### src/rtl/bpm_band_fusion_if.sv
// Band BPM/weight inputs and fused-tempo outputs of bpm_band_fusion.
// master drives the band estimates; slave is the fusion block.
interface bpm_band_fusion_if #(
  parameter int unsigned NBANDS   = 3,
  parameter int unsigned BPM_W    = 16,
  parameter int unsigned WEIGHT_W = 4
);
  logic [NBANDS*BPM_W-1:0]    bpm_in;
  logic [NBANDS-1:0]          bpm_valid_in;
  logic [NBANDS*WEIGHT_W-1:0] band_weight;
  logic [BPM_W-1:0]           fused_bpm;
  logic                       fused_valid;
  logic                       beat_pulse;
  logic                       locked;
  logic                       busy;

  modport master (
    output bpm_in, bpm_valid_in, band_weight,
    input  fused_bpm, fused_valid, beat_pulse, locked, busy
  );

  modport slave (
    input  bpm_in, bpm_valid_in, band_weight,
    output fused_bpm, fused_valid, beat_pulse, locked, busy
  );
endinterface

### src/rtl/bpm_band_fusion.sv
// Weighted fusion of per-band BPM estimates, EMA smoothing and a beat-pulse generator.
// Optional octave folding of out-of-range bands: define BPM_FUSION_OCTAVE_FOLD_EN.
module bpm_band_fusion #(
  parameter int unsigned NBANDS       = 3,
  parameter int unsigned BPM_W        = 16,
  parameter int unsigned WEIGHT_W     = 4,
  parameter int unsigned CLK_HZ       = 50_000_000,
  parameter int unsigned BPM_MIN      = 60,
  parameter int unsigned BPM_MAX      = 200,
  parameter int unsigned SMOOTH_SHIFT = 2
) (
  input  logic             clk,
  input  logic             reset,
  bpm_band_fusion_if.slave bus
);
  localparam int unsigned LOG_N  = $clog2(NBANDS);
  localparam int unsigned IDX_W  = (NBANDS > 1) ? LOG_N : 1;
  localparam int unsigned NUM_W  = BPM_W + WEIGHT_W + LOG_N;
  localparam int unsigned DEN_W  = WEIGHT_W + LOG_N;
  localparam int unsigned PER_W  = 32;
  localparam int unsigned DW     = (NUM_W > PER_W) ? NUM_W : PER_W;
  localparam int unsigned DCNT_W = $clog2(DW + 1);
  localparam logic [63:0] BEAT_NUM64 = 64'(CLK_HZ) * 64'd60;
  localparam logic [PER_W-1:0] BEAT_NUM = BEAT_NUM64[PER_W-1:0];

  typedef enum logic [2:0] {IDLE, ACCUM, DIV1, SMOOTH, DIV2} state_t;
  state_t state, state_next;

  logic [BPM_W-1:0]    held     [NBANDS];
  logic [BPM_W-1:0]    snap_bpm [NBANDS];
  logic [WEIGHT_W-1:0] snap_w   [NBANDS];
  logic [NBANDS-1:0]   fresh, nz;
  logic                trig;

  logic [IDX_W-1:0]    idx;
  logic [NUM_W-1:0]    num, num_sum;
  logic [DEN_W-1:0]    den, den_sum;
  logic [BPM_W-1:0]    cur_bpm;
  logic [WEIGHT_W-1:0] cur_w, w_eff;
  logic                in_rng, band_done, last_band;

  logic [DW-1:0]       quo, rem, dvs, quo_nx, rem_nx;
  logic [DW:0]         rem_sh, rem_sub;
  logic                q_bit;
  logic [DCNT_W-1:0]   dcnt;

  logic [BPM_W-1:0]    raw, ema;
  logic signed [BPM_W:0] diff, step;
  logic                ema_loaded;

  logic [BPM_W-1:0]    fused_q;
  logic                fused_valid_q, beat_q, locked_q, busy_q;
  logic [PER_W-1:0]    per_cur, pend, bcnt, period_new;
  logic                pend_v, div2_done;

  // A band takes part in the trigger only if its weight is nonzero
  always_comb begin
    nz = '0;
    for (int k = 0; k < NBANDS; k++)
      nz[k] = |bus.band_weight[k*WEIGHT_W +: WEIGHT_W];
  end

  assign trig = (state == IDLE) && (|nz) && ((fresh & nz) == nz);

`ifdef BPM_FUSION_OCTAVE_FOLD_EN
  localparam int unsigned FCNT_W = $clog2(BPM_W + 1);
  logic [BPM_W-1:0]  fval;
  logic [FCNT_W-1:0] fcnt;
  logic              below, reject;

  // Doubling with the MSB set would overflow, so such a value cannot be folded up
  assign cur_bpm   = fval;
  assign below     = fval < BPM_W'(BPM_MIN);
  assign reject    = !in_rng && ((fval == '0) || (fcnt == FCNT_W'(BPM_W)) ||
                                 (below && fval[BPM_W-1]));
  assign band_done = in_rng || reject;
`else
  assign cur_bpm   = snap_bpm[idx];
  assign band_done = 1'b1;
`endif

  assign cur_w     = snap_w[idx];
  assign in_rng    = (cur_bpm >= BPM_W'(BPM_MIN)) && (cur_bpm <= BPM_W'(BPM_MAX));
  assign w_eff     = in_rng ? cur_w : '0;
  assign num_sum   = num + NUM_W'(w_eff) * NUM_W'(cur_bpm);
  assign den_sum   = den + DEN_W'(w_eff);
  assign last_band = (state == ACCUM) && band_done && (idx == IDX_W'(NBANDS - 1));

  // Restoring divider step: dividend bits leave the top of quo, quotient bits enter at the bottom
  assign rem_sh  = {rem, quo[DW-1]};
  assign rem_sub = rem_sh - {1'b0, dvs};
  assign q_bit   = ~rem_sub[DW];
  assign rem_nx  = q_bit ? rem_sub[DW-1:0] : rem_sh[DW-1:0];
  assign quo_nx  = {quo[DW-2:0], q_bit};

  assign div2_done  = (state == DIV2) && (dcnt == '0);
  assign period_new = quo_nx[PER_W-1:0];

  assign raw  = quo[BPM_W-1:0];
  assign diff = $signed({1'b0, raw}) - $signed({1'b0, fused_q});
  assign step = diff >>> SMOOTH_SHIFT;
  assign ema  = ema_loaded ? BPM_W'($signed({1'b0, fused_q}) + step) : raw;

  always_ff @(posedge clk or posedge reset) begin
    if (reset) state <= IDLE;
    else       state <= state_next;
  end

  always_comb begin
    state_next = state;
    unique case (state)
      IDLE:    if (trig) state_next = ACCUM;
      ACCUM:   if (last_band) state_next = (den_sum == '0) ? IDLE : DIV1;
      DIV1:    if (dcnt == '0) state_next = SMOOTH;
      SMOOTH:  state_next = DIV2;
      DIV2:    if (dcnt == '0) state_next = IDLE;
      default: state_next = IDLE;
    endcase
  end

  // Band capture runs regardless of FSM state; a same-cycle strobe keeps fresh set
  always_ff @(posedge clk or posedge reset) begin
    if (reset) begin
      for (int k = 0; k < NBANDS; k++) held[k] <= '0;
      fresh <= '0;
    end else begin
      for (int k = 0; k < NBANDS; k++)
        if (bus.bpm_valid_in[k]) held[k] <= bus.bpm_in[k*BPM_W +: BPM_W];
      fresh <= (trig ? '0 : fresh) | bus.bpm_valid_in;
    end
  end

  always_ff @(posedge clk or posedge reset) begin
    if (reset) begin
      for (int k = 0; k < NBANDS; k++) begin
        snap_bpm[k] <= '0;
        snap_w[k]   <= '0;
      end
      idx           <= '0;
      num           <= '0;
      den           <= '0;
      quo           <= '0;
      rem           <= '0;
      dvs           <= '0;
      dcnt          <= '0;
      fused_q       <= '0;
      fused_valid_q <= 1'b0;
      ema_loaded    <= 1'b0;
      busy_q        <= 1'b0;
`ifdef BPM_FUSION_OCTAVE_FOLD_EN
      fval          <= '0;
      fcnt          <= '0;
`endif
    end else begin
      fused_valid_q <= 1'b0;
      busy_q        <= (state_next != IDLE);
      case (state)
        IDLE: if (trig) begin
          for (int k = 0; k < NBANDS; k++) begin
            snap_bpm[k] <= held[k];
            snap_w[k]   <= bus.band_weight[k*WEIGHT_W +: WEIGHT_W];
          end
          idx <= '0;
          num <= '0;
          den <= '0;
`ifdef BPM_FUSION_OCTAVE_FOLD_EN
          fval <= held[0];
          fcnt <= '0;
`endif
        end
        ACCUM: begin
          if (band_done) begin
            num <= num_sum;
            den <= den_sum;
            idx <= idx + IDX_W'(1);
`ifdef BPM_FUSION_OCTAVE_FOLD_EN
            if (!last_band) fval <= snap_bpm[idx + IDX_W'(1)];
            fcnt <= '0;
`endif
          end
`ifdef BPM_FUSION_OCTAVE_FOLD_EN
          else begin
            fval <= below ? (fval << 1) : (fval >> 1);
            fcnt <= fcnt + FCNT_W'(1);
          end
`endif
          if (last_band) begin
            rem  <= '0;
            quo  <= DW'(num_sum) << (DW - NUM_W);
            dvs  <= DW'(den_sum);
            dcnt <= DCNT_W'(NUM_W - 1);
          end
        end
        DIV1, DIV2: begin
          rem  <= rem_nx;
          quo  <= quo_nx;
          dcnt <= dcnt - DCNT_W'(1);
        end
        SMOOTH: begin
          fused_q       <= ema;
          fused_valid_q <= 1'b1;
          ema_loaded    <= 1'b1;
          rem           <= '0;
          quo           <= DW'(BEAT_NUM) << (DW - PER_W);
          dvs           <= DW'(ema);
          dcnt          <= DCNT_W'(PER_W - 1);
        end
        default: ;
      endcase
    end
  end

  // Beat generator: a new period waits in pend until the running beat completes
  always_ff @(posedge clk or posedge reset) begin
    if (reset) begin
      per_cur  <= '0;
      pend     <= '0;
      pend_v   <= 1'b0;
      bcnt     <= '0;
      beat_q   <= 1'b0;
      locked_q <= 1'b0;
    end else begin
      beat_q <= 1'b0;
      if (locked_q) begin
        if (bcnt == per_cur - PER_W'(1)) begin
          bcnt   <= '0;
          beat_q <= 1'b1;
          if (pend_v) begin
            per_cur <= pend;
            pend_v  <= 1'b0;
          end
        end else begin
          bcnt <= bcnt + PER_W'(1);
        end
      end
      if (div2_done) begin
        if (!locked_q) begin
          per_cur  <= period_new;
          bcnt     <= '0;
          locked_q <= 1'b1;
        end else begin
          pend   <= period_new;
          pend_v <= 1'b1;
        end
      end
    end
  end

  assign bus.fused_bpm   = fused_q;
  assign bus.fused_valid = fused_valid_q;
  assign bus.beat_pulse  = beat_q;
  assign bus.locked      = locked_q;
  assign bus.busy        = busy_q;
endmodule

### src/flat_wrapper.sv
// flat-port wrapper written by rule: the top's interface ports become plain ports
module bpm_band_fusion_flat 
#(
  parameter int unsigned NBANDS       = 3,
  parameter int unsigned BPM_W        = 16,
  parameter int unsigned WEIGHT_W     = 4,
  parameter int unsigned CLK_HZ       = 50_000_000,
  parameter int unsigned BPM_MIN      = 60,
  parameter int unsigned BPM_MAX      = 200,
  parameter int unsigned SMOOTH_SHIFT = 2
)
  (clk, reset, bus_bpm_in, bus_bpm_valid_in, bus_band_weight, bus_fused_bpm, bus_fused_valid, bus_beat_pulse, bus_locked, bus_busy);
  bpm_band_fusion_if #(.NBANDS(NBANDS), .BPM_W(BPM_W), .WEIGHT_W(WEIGHT_W)) bus_i ();
  input  logic clk;
  input  logic reset;
  input wire logic [$bits(bus_i.bpm_in)-1:0] bus_bpm_in;
  input wire logic [$bits(bus_i.bpm_valid_in)-1:0] bus_bpm_valid_in;
  input wire logic [$bits(bus_i.band_weight)-1:0] bus_band_weight;
  output wire logic [$bits(bus_i.fused_bpm)-1:0] bus_fused_bpm;
  output wire logic [$bits(bus_i.fused_valid)-1:0] bus_fused_valid;
  output wire logic [$bits(bus_i.beat_pulse)-1:0] bus_beat_pulse;
  output wire logic [$bits(bus_i.locked)-1:0] bus_locked;
  output wire logic [$bits(bus_i.busy)-1:0] bus_busy;
  assign bus_i.bpm_in = bus_bpm_in;
  assign bus_i.bpm_valid_in = bus_bpm_valid_in;
  assign bus_i.band_weight = bus_band_weight;
  assign bus_fused_bpm = bus_i.fused_bpm;
  assign bus_fused_valid = bus_i.fused_valid;
  assign bus_beat_pulse = bus_i.beat_pulse;
  assign bus_locked = bus_i.locked;
  assign bus_busy = bus_i.busy;
  bpm_band_fusion #(.NBANDS(NBANDS), .BPM_W(BPM_W), .WEIGHT_W(WEIGHT_W), .CLK_HZ(CLK_HZ), .BPM_MIN(BPM_MIN), .BPM_MAX(BPM_MAX), .SMOOTH_SHIFT(SMOOTH_SHIFT)) u_core (.clk(clk), .reset(reset), .bus(bus_i));
endmodule
### config.mk
export PLATFORM = ihp-sg13g2
export DESIGN_NAME = bpm_band_fusion_flat
export DESIGN_NICKNAME = d
export VERILOG_FILES = /design/src/rtl/bpm_band_fusion_if.sv /design/src/rtl/bpm_band_fusion.sv /design/src/flat_wrapper.sv
export SDC_FILE = /design/constraint.sdc
export NUM_CORES = 1
export LEC_CHECK = 0
export BUFFER_PORTS_ARGS = -buffer_cell sg13g2_buf_2
export CAP_MARGIN = 30
export CORE_AREA = 18 18 347 252
export DETAILED_ROUTE_END_ITERATION = 16
export DIE_AREA = 0 0 365 270
export GPL_TIMING_DRIVEN = 0
export PLACE_DENSITY = 0.75
export SLEW_MARGIN = 25
export SYNTH_ARGS = -nofsm -noshare
export SYNTH_HDL_FRONTEND = slang
export SYNTH_SLANG_ARGS = --single-unit
### constraint.sdc
create_clock -name clk -period 6.3 [get_ports clk]
set_input_delay 0 -clock clk [delete_from_list [all_inputs] [get_ports clk]]
set_output_delay 0 -clock clk [all_outputs]
set_load 0.02 [all_outputs]
==> results of run 1 <==
==> logic make-up (layout without fill, tap and decap cells) <==
family / after synthesis / in the layout
muxes: 250 / 250
AOI/OAI and AO/OA: 528 / 528
buffers and inverters: 404 / 768
xor gates and xnor gates: 208 / 208
DFF: 348 / 348
and+or+nand+nor: 837 / 837
==> synth_stat cells, types with 16 or more instances <==
cell      number  area (sq um)
xor2_1        57           827
buf_4         33           479
buf_1        227          1650
a21o_1        58           737
nor2b_1       50           454
nor2_1       153          1110
xnor2_1      151          2190
nand4_1       27           294
o21ai_1      268          2430
a221oi_1      26           377
buf_2         33           299
inv_1         90           490
and2_1        53           481
nand2_1      254          1840
nand3_1       65           590
dfrbpq_1     348         17000
nand2b_1      50           454
a21oi_1      119          1080
nor4_1        38           414
nor3_1        52           472
a22oi_1       52           564
mux2_1       250          4540
or2_1         24           218
buf_8         16           377
==> power breakdown <==
part,switching (mW),internal (mW),total [mW]
logic,0.0524,0.0538,0.107
clock network,0.688,1.32,2.01
registers,0.0110,2.97,2.98
==> worst paths after layout <==
check / cells past startpoint / end / startpoint / slack (ns)
setup / recovery: 34 / u_core.num[21]$_DFFE_PP0P_ / u_core.idx[1]$_DFFE_PP0P_ / 1.07
hold / removal: 2 / u_core.held[24]$_DFFE_PP0P_ / bus_bpm_valid_in[1] / 0.08
setup reg to reg: 34 / u_core.num[21]$_DFFE_PP0P_ / u_core.idx[1]$_DFFE_PP0P_ / 1.07
hold reg to reg: 2 / u_core.pend[6]$_DFFE_PP0P_ / u_core.pend[6]$_DFFE_PP0P_ / 0.29
max in group asynchronous: 7 / u_core.quo[9]$_DFFE_PP0P_ / reset / 5.07
min in group asynchronous: 3 / u_core.num[6]$_DFFE_PP0P_ / reset / 0.26
==> layer usage <==
layer / track usage (%) / vias to the layer above / share of wire (%)
Metal1: - / 9711 / -
Metal2: 25.7 / 9106 / 49
Metal3: 19.7 / 664 / 47
Metal4: 0.309 / 19 / 3.9
Metal5: 0.132 / - / 0.47
==> layout make-up <==
type | count | area [sq um] | share of cell area [%]
Multi-Input combinational cell | 1823 | 20100 | 43.7
Sequential cell | 348 | 17000 | 37.0
Buffer | 313 | 2920 | 6.34
Timing Repair Buffer | 306 | 2910 | 6.31
Clock buffer | 57 | 2590 | 5.61
Inverter | 91 | 497 | 1.08
Clock inverter | 1 | 10.9 | 0.0236
==> state kept, by name, summed over array words and instances (netlist names) <==
register                flops
u_core.bcnt                32
u_core.ema_loaded           1
u_core.idx                  2
u_core.bus.fused_bpm       16
u_core.per_cur             32
u_core.bus.locked           1
u_core.fresh                3
u_core.pend                32
u_core.quo                 32
u_core.num                 22
u_core.snap_bpm            48
u_core.den                  6
u_core.rem                 32
u_core.dvs                 16
u_core.pend_v               1
u_core.held                48
u_core.bus.beat_pulse       1
u_core.dcnt                 6
u_core.state                3
u_core.snap_w              12
u_core.bus.fused_valid      1
u_core.bus.busy             1
==> through the flow <==
stage	TNS [ns]	setup slack [ns]	hold slack, ns
3_3_place_gp	-724.88	-2.28	0.189
2_1_floorplan	0	0.232	0.129
4_1_cts	0	1.19	0.0233
6_report	0	1.07	0.0822
3_5_place_dp	0	1.21	0.190
5_1_grt	0	0.773	0.0373
==> worst max-delay path: cells and delay by family, from the launching register on <==
kind,cells,cell delay (ns)
simple gates,8,1.29
buf+inv,14,1.82
xor+xnor,4,0.83
flops,1,0.18
compound gates,8,0.99
==> results.md, run 1 <==
- Status: finished clean
- Ports: 85
- Most used flip-flop cell after synthesis: dfrbpq_1
- Global-route wire length before repair: 135000 um
- # Max-Cap Violations: 0
- Crit-path max cell delay: 0.24 ns
- Unrepaired setup endpoints after global routing: false
- CP Capture Type: flop
- Die Height: 270 um
- Hold Vio Cnt, Final: 0
- CTS tree: done
- Share of the yosys chip area belonging to registers: 42.0%
- Pin count of the biggest net entering global routing: 9
- Commonest non-fill, non-tap cell in the layout: buf_1
- FF+latch count, synth: 348
- Final worst path period need: 5.23 ns
- H-tree lvl count: 3
- PortBufs: 81
- Crit path kind: flop to flop
- Mapped Nets: 2640
- P&R area growth vs syn: 13.6%
- Worst Hold Class: primary input to flop
- Worst vdd rail ir drop: 2260 uV
- CTS-repair resized insts: 0
- Metal3 routed wirelength: 41100 um
- Commonest non-fill, non-tap cells in the layout: buf_1, dfrbpq_1, o21ai_1
- Slew Limit Fails: 0
- DR pass1 iterations: 5
- Share of layout cells above drive strength 1: 8.37%
- Die area: approximately 99000 sq um
- Critical path fanouts, max: 8
- Placed instance count: about 2800
- Data arrival, critical path: 5.39 ns
- Power per cell area: about 110 nW/um^2
- Tot Pwr: 5.09 mW
- Final setup vio count: 0
- Post-synthesis mux area share: 11.2%
- Vias: 19500
- Clock root cell: buf_16
- Post-synthesis xor/xnor area fraction: 7.43%
- Non-Filler Instances: 2939
- Static Leakage: 2180 nW
- RD Place Congestion: 0.467
- DRC viols: 0
- Simple-gate share of the synthesized area: between 10% and 20%
- CP max stage cell: buf_1
- Nets: roughly 3000
- Top cell by count, worst path: buf_1
- Synthesized area: 40600 sq um
- Mean Syn Cell Area: 15.8 sq um
- Clock Latency Late Sink: 0.28 ns
- Wire per inst: between 20 and 30 um
- DRT Wirelength: 87200 um
- Post-synthesis compound-gate area fraction: 13.0%
- Post-CTS Hold Buffers: 60
- Clock buffer depth: 3
- Vias in the first global route: between 15000 and 20000
- Fmax: 191 MHz
- Gr usage total: 11.3%
- WL Metal2: 42300 um
- Synth cell types: 40
- Core Area: 75700 sq um
- Yosys warnings: 1
- 1st-iter DRT viols: between 1000 and 1500
- DP HPWL: about 67000 um
- Routed Antenna Nets: 0
- Die width: 365 um
- Headroom to the max-slew limit: 76.1%
- Largest family of logic cells by synthesized area: simple AND/OR/NAND/NOR gates
- # clock sinks: 348
- Routed length on Metal4: 3410 um
- DP Area: 42500 sq um
- Initial cell density of the core: 53.7%
- Clock skew: 0.00774 ns
- N_diodes: 0
- FP Rows: 61
- Num CTS Buffers: 53
- Grt ovf: 0
- Post-CTS Setup Inserts: 0
- WP data required: 6.46 ns
- Final instance area: around 46000 sq um
- Crit start category: flop
- N_taps: 0
- Worst-margin pin slew: 0.599 ns
- Via density: 6.63
- Crit share post-route: just over 80%
- Max-fanout violation count: 0
- Initial antenna violation count: 0
- Clk pin slew, worst setup/hold paths: 0.03 ns
- Fillers: around 3800
- Core Util, Final: 60.9%
- Cells after Synth: ~2600
Power figures use the tool's default switching activity.
==> run 2, diff against run 1 <==
- PLACE_DENSITY: 0.75 -> 0.72
- clock period: 6.3 -> 5 ns (I/O delays scaled with it)
==> run 2 against run 1 <==
Cell count rose by 0.24%. Via count fell by 0.87%. Flip-flop and latch count did not move. Register-to-register slack got worse by 0.85 ns. Clock skew rose by 0.0024 ns. Sequential power rose by 26%. Cell area rose by 0.14%. Sequential share of layout area fell by 0.051 points. Hold slack got worse by 0.010 ns. Critical endpoint unchanged.
==> results.md, run 2 (same netlist as run 1, synthesis figures left out) <==
- Die width: 365 um
- Sequential cell area: ~17000 sq um
- DRT Wirelength: 87100 um
- DRC viols: 0
- Status: finished clean
- Clock skew: 0.0102 ns
- Pin count of the biggest net entering global routing: 9
- Slew Limit Fails: 0
- Core Util, Final: about three fifths
- Metal3 Track Usage GR: 20.1%
- Final setup vio count: 0
- Initial cell density of the core: a little over half
- Critical path fanouts, max: 8
- Tot Pwr: 6.42 mW
- Gr usage total: 11.3%
- Clk pin slew, worst setup/hold paths: 0.03 ns
- Static Leakage: about 2200 nW
- Metal2 Use GR: 25.5%
- Crit share post-route: 95.5%
- 1st-iter DRT viols: 1079
- Final hold slack: ~0.072 ns
- Vias in the first global route: 19500
- Crit start category: flop
- P&R area growth vs syn: 13.7%
- N_taps: 0
- Die area: 98600 sq um
- CTS tree: done
- Top Registers: u_core.held (48), u_core.snap_bpm (48)
- Clock root cell: buf_16
- Commonest non-fill, non-tap cells in the layout: buf_1, dfrbpq_1, o21ai_1
- Worst-margin pin slew: about 0.63 ns
- Worst vdd rail ir drop: slightly below 5000 uV
- Final worst path period need: 4.78 ns
- Multi-input logic area: 20100 sq um
- DP Area: 42600 sq um
- GR Util Metal4: 0.202%
- RD Place Congestion: 0.462
- Final instance area: approximately 46000 sq um
- # clock sinks: 348
- CP max stage cell: nand4_1
- Nets: 3008
- Unrepaired setup endpoints after global routing: false
- WP data required: 5.17 ns
- Crit-path max cell delay: about 0.26 ns
- Commonest non-fill, non-tap cell in the layout: buf_1
- Data arrival, critical path: 4.94 ns
- N_diodes: 0
- Num CTS Buffers: 53
- Global-route wire length before repair: 134000 um
- Headroom to the max-slew limit: 74.8%
- Via density: ~6.6
- Clock Latency Late Sink: 0.28 ns
- Clock buffer depth: 3
- Ports: 85
- # Max-Cap Violations: 0
- CP Capture Type: flop
- DR pass1 iterations: 5
- H-tree lvl count: 3
- Fmax: approximately 210 MHz
- Share of layout cells above drive strength 1: about 8.6%
- Max-fanout violation count: 0
- PortBufs: 81
- Wire per inst: just under 30 um
- Fillers: roughly 3800
- Core Area: 75700 sq um
- Power per cell area: 139 nW/um^2
- Crit path kind: flop to flop
- Grt ovf: 0
- FP Rows: 61
- Routed Antenna Nets: 0
- Vias: 19300
- Hold Vio Cnt, Final: 0
- Initial antenna violation count: 0
- Die Height: 270 um
- DP HPWL: 67100 um
- Worst Hold Class: primary input to flop
- Gr busiest metal: Metal2
run 2: area by class of cell:
cell class | count | area share (%)
Clock buffer | 57 | 5.60
Clock inverter | 1 | 0.0236
Multi-Input combinational cell | 1823 | 43.6
Buffer | 313 | 6.33
Sequential cell | 348 | 36.9
Timing Repair Buffer | 313 | 6.44
Inverter | 91 | 1.08
run 2: power breakdown:
group / internal, mW / switching (mW)
Sequential: 3.74 / 0.0137
Combinational: 0.0680 / 0.0644
Clock: 1.66 / 0.873
run 2: layer usage:
metal   wire [um]  up-vias
Metal2      41900     8973
Metal3      41600      621
Metal1          -     9711
Metal5        219        -
Metal4       3390       26
run 2: worst paths after layout:
check	slack, ns	to	start	cells after the start
hold reg to reg	0.29	u_core.pend[1]$_DFFE_PP0P_	u_core.pend[1]$_DFFE_PP0P_	2
setup / recovery	0.22	u_core.num[21]$_DFFE_PP0P_	u_core.idx[1]$_DFFE_PP0P_	35
hold / removal	0.07	u_core.held[29]$_DFFE_PP0P_	bus_bpm_valid_in[1]	2
setup reg to reg	0.22	u_core.num[21]$_DFFE_PP0P_	u_core.idx[1]$_DFFE_PP0P_	35
min in group asynchronous	0.38	u_core.num[4]$_DFFE_PP0P_	reset	4
max in group asynchronous	3.85	u_core.bus.fused_bpm[14]$_DFFE_PP0P_	reset	7
run 2: critical path, delay by kind of cell, from the launching register on:
family | cells | cell delay (ns)
buffers and inverters | 14 | 1.65
and+or+nand+nor | 9 | 1.34
AOI/OAI and AO/OA | 10 | 1.21
xor gates and xnor gates | 2 | 0.29
DFF | 1 | 0.19
run 2: repair_timing:
item / CTS / global route
endpoints found under the setup margin: 5 / 7
gates resized for setup: 2 / 4
setup buffers: 1 / 5
pin swaps: 2 / 6
hold buffers: 60 / 0
endpoints found under the hold margin: 60 / 0
run 2: per-stage QoR:
step           worst slack, ns  TNS [ns]  instances
5_1_grt                 0.0388         0       2946
3_3_place_gp             0.353         0       2656
4_1_cts                 0.0173         0       2941
3_5_place_dp            -0.145    -0.242       2822
2_1_floorplan             1.37         0       2575
6_report                 0.224         0       2946
==> run 3, diff against run 2 <==
- CORE_AREA: 18 18 347 252 -> 18 18 433 312
- DIE_AREA: 0 0 365 270 -> 0 0 451 330
- PLACE_DENSITY: 0.72 -> 0.46
==> run 3 against run 2 <==
Critical path depth rose by 2. Clock power grew 2%. Sequential power barely moved. Hold slack barely moved. Sequential share of layout area is essentially flat. Via count shrank 3.1%. Power grew 0.48%. Clock-buffer cell count unchanged. Largest cell class unchanged. Largest power group unchanged. Highest routed layer unchanged.
==> results.md, run 3 (same netlist as run 1, synthesis figures left out) <==
- Clk pin slew, worst setup/hold paths: 0.03 ns
- Crit start category: flop
- PortBufs: just over 80
- Status: finished clean
- # Max-Cap Violations: 0
- Nets: 3011
- H-tree lvl count: 3
- Commonest non-fill, non-tap cells in the layout: buf_1, dfrbpq_1, o21ai_1
- 1st-iter DRT viols: just over 900
- CP max stage cell: a21oi_1
- Die area: 149000 sq um
- WP data required: about 5.2 ns
- Core Util, Final: 38.3%
- Vias in the first global route: between 15000 and 20000
- Clock Latency Late Sink: between 0.2 and 0.3 ns
- CP Capture Type: flop
- N_taps: 0
- Clock buffer depth: 3
- # clock sinks: 348
- RD Place Congestion: 0.453
- Non-Filler Instances: just under 3000
- Top Registers: u_core.held (48), u_core.snap_bpm (48)
- DP HPWL: 74900 um
- Fmax: 215 MHz
- Critical path fanouts, max: 8
- Tot Pwr: between 6 and 7 mW
- Clock skew: 0.0157 ns
- Worst vdd rail ir drop: a little under 20000 uV
- Share of layout cells above drive strength 1: between 8 and 9%
- Initial antenna violation count: 0
- Hold Vio Cnt, Final: 0
- Crit-path max cell delay: 0.21 ns
- DR pass1 iterations: 4
- DRT Wirelength: roughly 95000 um
- Final setup vio count: 0
- Crit share post-route: 93.1%
- Final worst path period need: 4.65 ns
- Worst Hold Class: primary input to flop
- Die width: 451 um
- N_diodes: 0
- Wire per inst: roughly 32 um
- P&R area growth vs syn: 13.8%
- Worst-margin pin slew: 0.670 ns
- Slew Limit Fails: 0
- Placed instance count: approximately 2800
- Power per cell area: 140 nW/um^2
- Die Height: 330 um
- FP Rows: 77
- Initial cell density of the core: 33.6%
- Pin count of the biggest net entering global routing: 9
- Final hold slack: 0.0721 ns
- Routed Antenna Nets: 0
- Num CTS Buffers: 53
- CTS tree: done
- Grt ovf: 0
- Ports: 85
- Headroom to the max-slew limit: 73.3%
- Via density: 6.35
- Top cell by count, worst path: buf_2
- Core Area: between 100000 and 150000 sq um
- Static Leakage: around 4900 nW
- Crit path kind: flop to flop
- Data arrival, critical path: ~4.8 ns
- Max-fanout violation count: 0
- Global-route wire length before repair: 143000 um
- Vias: 18700
- Gr usage total: 8.21%
- Commonest non-fill, non-tap cell in the layout: buf_1
- Clock root cell: buf_16
- DRC viols: 0
## run 3: changes by cell type in the layout (fill, tap and decap cells not counted), sizes merged
cell	delta
buf	+3
## run 3: cell type report
class	count	area [sq um]
buffer	313	2920
clock inverter	1	10.9
sequential	348	17000
clock buffer	57	2590
fill	7583	74500
timing repair buffer	316	3000
inverter	91	499
multi-input combinational	1823	20100
## run 3: metal layers
metal / vias up / track usage [%] / share of wire, % / routed length, um
Metal5: - / 0 / 0.071 / 67
Metal4: 7 / 0.0763 / 1.6 / 1540
Metal3: 302 / 15.7 / 52 / 49200
Metal2: 8675 / 17.1 / 46 / 43800
Metal1: 9746 / - / - / -
## run 3: metrics by stage
| stage | setup TNS (ns) | setup WS, ns | cell area (sq um) |
|---|---|---|---|
| 2_1_floorplan | 0 | 1.37 | 40600 |
| 3_3_place_gp | 0 | 0.0431 | 41400 |
| 3_5_place_dp | -0.606 | -0.264 | 42600 |
| 4_1_cts | 0 | 0.0671 | 46200 |
| 5_1_grt | -0.0195 | -0.0195 | 46200 |
| 6_report | 0 | 0.347 | 46200 |
## run 3: report_power, final
group          total, mW  switching, mW  internal, mW
sequential          3.75         0.0121          3.74
combinational      0.133         0.0642        0.0680
clock               2.57          0.903          1.66
## run 3: final timing paths
path	endpoint	startpoint	slack (ns)	depth (start not counted)
min in group asynchronous	u_core.snap_bpm[27]$_DFFE_PP0P_	reset	0.20	3
max in group asynchronous	u_core.dvs[10]$_DFFE_PP0P_	reset	3.69	7
worst min-delay path	u_core.held[14]$_DFFE_PP0P_	bus_bpm_valid_in[2]	0.07	2
worst max-delay path	u_core.num[21]$_DFFE_PP0P_	u_core.idx[1]$_DFFE_PP0P_	0.35	37
worst max register to register	u_core.num[21]$_DFFE_PP0P_	u_core.idx[1]$_DFFE_PP0P_	0.35	37
worst min register to register	u_core.pend[6]$_DFFE_PP0P_	u_core.pend[6]$_DFFE_PP0P_	0.28	2
## run 3: critical path, delay by kind of cell, from the launching register on
family,cells,cell delay [ns]
DFF,1,0.18
AOI/OAI and AO/OA,12,1.42
and+or+nand+nor,9,1.17
buffers and inverters,16,1.76
## run 3: timing repair
| action | 4_1_cts | 5_1_grt |
|---|---|---|
| endpoints found under the setup margin | 6 | 9 |
| cloned | 0 | 0 |
| setup buffers | 2 | 7 |
| endpoints found under the hold margin | 60 | 0 |
| hold buffers | 60 | 0 |
| resized for setup | 3 | 5 |
| pin swaps | 2 | 4 |
